===== config.mk =====
export PLATFORM = ihp-sg13g2
export DESIGN_NAME = calc_linear_rate_mc
export DESIGN_NICKNAME = d
export VERILOG_FILES = /design/src/rtl/calc_lr_pkg.sv /design/src/rtl/calc_lr_seq_div.sv /design/src/rtl/calc_linear_rate_mc.sv
export SDC_FILE = /design/constraint.sdc
export NUM_CORES = 2
export LEC_CHECK = 0
export BUFFER_PORTS_ARGS = -buffer_cell sg13g2_buf_1
export CORE_UTILIZATION = 70
export DETAILED_ROUTE_END_ITERATION = 10
export PLACE_DENSITY_LB_ADDON = 0.05
export SYNTH_ARGS = -nofsm -noshare
export SYNTH_HDL_FRONTEND = slang
export SYNTH_SLANG_ARGS = --single-unit

===== constraint.sdc =====
create_clock -name clk -period 13 [get_ports clk]
set_input_delay 0 -clock clk [delete_from_list [all_inputs] [get_ports clk]]
set_output_delay 0 -clock clk [all_outputs]
set_load 0.02 [all_outputs]

===== src/rtl/calc_lr_pkg.sv =====
// Shared types and fixed-point helpers for the linear-rate calculator.
// Imported by the top and the sequential divider.
package calc_lr_pkg;

  typedef enum logic [1:0] {
    IDLE,
    DIV,
    MUL,
    OUT
  } state_e;

  function automatic logic [127:0] one_fx(input int unsigned frac);
    return 128'(1) << frac;
  endfunction

  function automatic logic [127:0] sat_u(
    input logic [127:0] v,
    input int unsigned  w
  );
    logic [127:0] lim;
    lim = (128'(1) << w) - 128'(1);
    return (v > lim) ? lim : v;
  endfunction

endpackage


===== src/rtl/calc_lr_seq_div.sv =====
// Iterative restoring divider, one quotient bit per cycle, MSB first.
// done is high in the last busy cycle; quotient is valid after that edge.
module calc_lr_seq_div
  import calc_lr_pkg::*;
#(
  parameter int N = 32,
  parameter int D = 16
) (
  input  logic         clk,
  input  logic         reset,
  input  logic         start,
  input  logic [N-1:0] dividend,
  input  logic [D-1:0] divisor,
  output logic         busy,
  output logic         done,
  output logic [N-1:0] quotient
);

  localparam int CW = $clog2(N + 1);

  logic [N-1:0]  q_q, q_d;
  logic [D-1:0]  r_q, r_d;
  logic [D-1:0]  d_q, d_d;
  logic [CW-1:0] cnt_q, cnt_d;
  logic          busy_q, busy_d;

  logic [D:0] rs;
  logic [D:0] diff;
  logic       ge;

  always_comb begin
    rs    = {r_q, q_q[N-1]};
    diff  = rs - {1'b0, d_q};
    ge    = rs >= {1'b0, d_q};
    q_d   = q_q;
    r_d   = r_q;
    d_d   = d_q;
    cnt_d = cnt_q;
    busy_d = busy_q;
    if (start) begin
      q_d    = dividend;
      r_d    = '0;
      d_d    = divisor;
      cnt_d  = CW'(N);
      busy_d = 1'b1;
    end else if (busy_q) begin
      q_d   = {q_q[N-2:0], ge};
      r_d   = ge ? diff[D-1:0] : rs[D-1:0];
      cnt_d = cnt_q - CW'(1);
      if (cnt_q == CW'(1)) busy_d = 1'b0;
    end
  end

  always_ff @(posedge clk or negedge reset) begin
    if (!reset) begin
      q_q    <= '0;
      r_q    <= '0;
      d_q    <= '0;
      cnt_q  <= '0;
      busy_q <= 1'b0;
    end else begin
      q_q    <= q_d;
      r_q    <= r_d;
      d_q    <= d_d;
      cnt_q  <= cnt_d;
      busy_q <= busy_d;
    end
  end

  assign busy     = busy_q;
  assign done     = busy_q && (cnt_q == CW'(1));
  assign quotient = q_q;

endmodule


===== src/rtl/calc_linear_rate_mc.sv =====
// Per-task linear rate: (nnz/shape) * inv_avg_sparsity, fixed point,
// one request at a time through a handshaked divide/multiply pipeline.
module calc_linear_rate_mc
  import calc_lr_pkg::*;
#(
  parameter int SCORE_BITWIDTH = 32,
  parameter int DATA_WIDTH     = 16,
  parameter int FRAC_BITS      = 16,
  parameter int NUM_TASKS      = 4,
  localparam int TASK_W = (NUM_TASKS > 1) ? $clog2(NUM_TASKS) : 1
) (
  input  logic                      clk,
  input  logic                      reset,
  input  logic                      cfg_vld,
  input  logic [TASK_W-1:0]         cfg_task,
  input  logic [SCORE_BITWIDTH-1:0] cfg_dat,
  input  logic                      in_vld,
  output logic                      in_rdy,
  input  logic [TASK_W-1:0]         in_task,
  input  logic [DATA_WIDTH-1:0]     in_nnz,
  input  logic [DATA_WIDTH-1:0]     in_shape,
  output logic                      out_vld,
  input  logic                      out_rdy,
  output logic [TASK_W-1:0]         out_task,
  output logic [SCORE_BITWIDTH-1:0] out_rate,
  output logic                      out_dbz
);

  localparam int SW = SCORE_BITWIDTH;
  localparam int QW = DATA_WIDTH + FRAC_BITS;
  localparam int PW = QW + SW;
  localparam logic [SW-1:0] ONE = SW'(one_fx(FRAC_BITS));

  state_e            state_q, state_d;
  logic [TASK_W-1:0] task_q, task_d;
  logic [SW-1:0]     inv_q, inv_d;
  logic              dbz_q, dbz_d;
  logic [SW-1:0]     rate_q, rate_d;
  logic [SW-1:0]     tbl_q [NUM_TASKS];
  logic [SW-1:0]     tbl_d [NUM_TASKS];

  logic          accept;
  logic [SW-1:0] inv_rd;
  logic          div_start, div_busy, div_done;
  logic [QW-1:0] div_quo;
  logic [QW-1:0] quo;
  logic [PW-1:0] prod;
  logic          quo_ovf;

  assign in_rdy = (state_q == IDLE) && reset;
  assign accept = in_vld && in_rdy;

  always_comb begin
    inv_rd = ONE;
    for (int i = 0; i < NUM_TASKS; i++) begin
      tbl_d[i] = tbl_q[i];
      if (in_task == TASK_W'(i)) inv_rd = tbl_q[i];
      if (cfg_vld && cfg_task == TASK_W'(i)) tbl_d[i] = cfg_dat;
    end
  end

  // Divide-by-zero skips the divider with an all-ones quotient.
  assign quo     = dbz_q ? '1 : div_quo;
  assign prod    = PW'(quo) * PW'(inv_q);
  assign quo_ovf = (PW'(quo) >> SW) != '0;

  always_comb begin
    state_d   = state_q;
    task_d    = task_q;
    inv_d     = inv_q;
    dbz_d     = dbz_q;
    rate_d    = rate_q;
    div_start = 1'b0;
    unique case (state_q)
      IDLE: begin
        if (accept) begin
          task_d    = in_task;
          inv_d     = inv_rd;
          dbz_d     = (in_shape == '0);
          div_start = (in_shape != '0);
          state_d   = (in_shape == '0) ? MUL : DIV;
        end
      end
      DIV: begin
        if (div_done || !div_busy) state_d = MUL;
      end
      MUL: begin
        rate_d  = quo_ovf ? '1 :
                  SW'(sat_u(128'(prod >> FRAC_BITS), SW));
        state_d = OUT;
      end
      OUT: begin
        if (out_rdy) state_d = IDLE;
      end
      default: state_d = IDLE;
    endcase
  end

  always_ff @(posedge clk or negedge reset) begin
    if (!reset) begin
      state_q <= IDLE;
      task_q  <= '0;
      inv_q   <= '0;
      dbz_q   <= 1'b0;
      rate_q  <= '0;
      for (int i = 0; i < NUM_TASKS; i++) tbl_q[i] <= ONE;
    end else begin
      state_q <= state_d;
      task_q  <= task_d;
      inv_q   <= inv_d;
      dbz_q   <= dbz_d;
      rate_q  <= rate_d;
      for (int i = 0; i < NUM_TASKS; i++) tbl_q[i] <= tbl_d[i];
    end
  end

  calc_lr_seq_div #(
    .N(QW),
    .D(DATA_WIDTH)
  ) u_div (
    .clk     (clk),
    .reset   (reset),
    .start   (div_start),
    .dividend({in_nnz, {FRAC_BITS{1'b0}}}),
    .divisor (in_shape),
    .busy    (div_busy),
    .done    (div_done),
    .quotient(div_quo)
  );

  assign out_vld  = (state_q == OUT);
  assign out_task = task_q;
  assign out_rate = rate_q;
  assign out_dbz  = dbz_q;

endmodule

==> summary.md <==
| Metric | Value |
|---|---|
| FP Rows | `114` |
| Post-CTS Setup Bufs | `0` |
| Worst-path maximum fanout | `8` |
| Die W | `467.7 um` |
| Hold Violations, Final | `0` |
| Syn Nets | `11610` |
| Max-Cap Viols | `0` |
| Dpl hpwl | `342900 um` |
| Setup TNS | `0 ns` |
| Status | `finished clean` |
| Antenna violations before repair | `1` |
| Syn_area_per_cell | `11.36 um^2` |
| Fmax | `115.1 MHz` |
| Top cells by area, synth | `xnor2_1 (10%), dfrbpq_1 (10%), o21ai_1 (7.6%)` |
| Slew Limit Headroom | `62.83%` |
| CTS clock-pin slew for the worst setup and hold paths | `0.03 ns` |
| Worst Setup Start Kind | `register` |
| All-Layer GR Usage | `23.43%` |
| Fin. max-slew vios | `0` |
| Final nets | `10890` |
| Final setup skew | `0.03301 ns` |
| CP max stage delay | `0.48 ns` |
| Synth-to-Final Area Change | `-6.643%` |
| Synth Register Bits | `268` |
| RePlAce Congestion | `0.7710` |
| Reg2Reg Depth | `38` |
| CP endpoint kind | `register` |
| ANT nets after route | `0` |
| Initial Utilization | `70.34%` |
| Final wirelength | `412600 um` |
| First-pass GRT wire length | `587600 um` |
| Worst-Margin Slew | `0.9320 ns` |
| # setup viols final | `0` |
| # port buffers | `109` |
| Clock Tree Root | `buf_16` |
| Most frequent cells in the layout | `nand2_1 (1217), buf_1 (1098), o21ai_1 (1092), a21oi_1 (949), xnor2_1 (944)` |
| Vias in the first global route | `76070` |
| CP Class | `reg -> reg` |
| Grt total ovfl | `0` |
| N_taps | `0` |
| Cell area after synthesis | `0.1311 mm^2` |
| Data required time of the critical path | `13.18 ns` |
| Crit path DAT | `8.87 ns` |
| Commonest non-fill, non-tap cell in the layout | `nand2_1` |
| Clock Latency Late Sink | `0.31 ns` |
| Worst hold stages | `3` |
| Die Ht | `467.7 um` |
| Most common cell on crit path | `buf_1` |
| Slowest CP cell | `xnor2_1` |
| Pins over their fanout limit | `0` |
| RSZ-0062 raised after global routing | `false` |
| DRC | `0` |
| Seq/Total Area, Yosys | `10.02%` |
| Largest net degree at the start of global routing | `9` |
| Clock Sinks | `268` |
| Total number of vias | `86010` |
| Crit path time final | `8.689 ns` |
| Die area | `0.2188 mm^2` |
| Share of the synthesized area in the top cell type | `10.45%` |
| CTS tree | `done` |
| Cell taking the most area after synthesis | `xnor2_1` |
| H-tree depth | `3` |
| Layout cell share with drive strength beyond 1 | `1.285%` |
| Wire per inst | `38.13 um` |
| DRT iter0 DRCs | `11510` |
| Tcrit/Tclk final | `66.84%` |
| Num ports | `110` |
| Mapped Cells | `11540` |
| Vias per std cell | `7.948` |
| Inserted Clock Buffers | `44` |
| First-pass iteration count of the detailed router | `6` |
| Core box area | `0.1864 mm^2` |
| Hold WC Path Type | `in -> reg` |
| # fillers | `10370` |
| Clock Path Buffers | `3` |
| Count of different cell masters after synthesis | `40` |
| Yosys warning count | `1` |
flip-flops by register name, summed over array words and instances (netlist names):
signal          count
u_div.d_q          16
u_div.cnt_q         6
u_div.quotient     32
u_div.r_q          16
out_dbz             1
tbl_q             128
out_rate           32
u_div.busy          1
state_q             2
inv_q              32
out_task            2
critical path, delay by kind of cell, from the launching register on:
kind	cells	cell delay (ns)
AOI/OAI and AO/OA	16	3.47
buffers and inverters	10	2.46
and+or+nand+nor	10	1.67
xor gates and xnor gates	2	0.64
DFF	1	0.30
cell usage after synthesis, drive strengths merged:
cell	count
buf	1937
nand2	1220
o21ai	1092
a21oi	1010
xnor2	944
nor2	807
a22oi	630
a21o	564
nand3	402
xor2	400
dfrbpq	268
mux2	255
and2	245
or2	243
nor3	233
a221oi	210
nand4	184
inv	161
and3	149
or3	138
nand2b	126
nor2b	100
nor4	67
and4	58
nand3b	44
mux4	32
or4	18
routing by layer:
| metal | share of wire [%] | global-route usage (%) | up-vias | wire, um |
|---|---|---|---|---|
| Metal4 | 17 | 6.695 | 1514 | 70500 |
| Metal5 | 5.4 | 3.032 | - | 22370 |
| Metal3 | 42 | 36.82 | 8144 | 171300 |
| Metal1 | - | - | 38100 | - |
| Metal2 | 36 | 48.37 | 38240 | 148400 |
metrics by stage:
step | cell area (um^2) | hold WS [ns] | util, % | setup slack (ns) | std cells
after floorplan | 131100 | 0.08127 | - | 7.967 | 11540
after global placement | 118900 | 0.1755 | 63.81 | 4.779 | 10700
after detailed placement | 118900 | 0.1822 | 63.81 | 4.510 | 10700
after CTS | 122400 | 0.01624 | 65.66 | 4.499 | 10820
after global routing | 122400 | 0.05298 | 65.67 | 3.797 | 10820
final | 122400 | 0.1644 | 65.67 | 4.311 | 10820
what timing repair did:
item,in CTS,in global routing
gates resized for setup,0,0
hold buffers,69,0
endpoints found under the hold margin,169,0
cell families (layout without fill, tap and decap cells):
kind of cell / after synthesis / count (layout) / share of synthesized area [%]
XOR/XNOR: 1344 / 1344 / 14.88
AND/OR/NAND/NOR: 4034 / 4034 / 26.79
buffers and inverters: 2098 / 1381 / 16.03
multiplexers: 287 / 287 / 4.463
flip-flops: 268 / 268 / 10.02
AO/OA/AOI/OAI: 3506 / 3506 / 27.81
other: 0 / 1 / 0
final timing paths:
kind	slack [ns]	to	startpoint
max	4.31	out_rate[0]	out_dbz
max reg2reg	4.31	out_rate[0]	out_dbz
max in group asynchronous	10.75	u_div.quotient[2]	reset
min	0.16	inv_q[8]	in_task[1]
min reg2reg	0.29	tbl_q[80]	tbl_q[80]
min in group asynchronous	0.22	tbl_q[76]	reset
final cells by class:
cell class	instances	area [um^2]	area share, %
diodes	1	5.443	0.004448
clock buffers	52	2315	1.892
clock inverters	1	5.443	0.004448
inverters	161	883.6	0.7220
multi-input cells	9171	96950	79.22
flip-flops and latches	268	13130	10.73
repair buffers	1167	9096	7.432
Power is left out: the tool's default activity adds up to more than one toggle a clock period on the data nets, which glitch-free logic cannot reach.
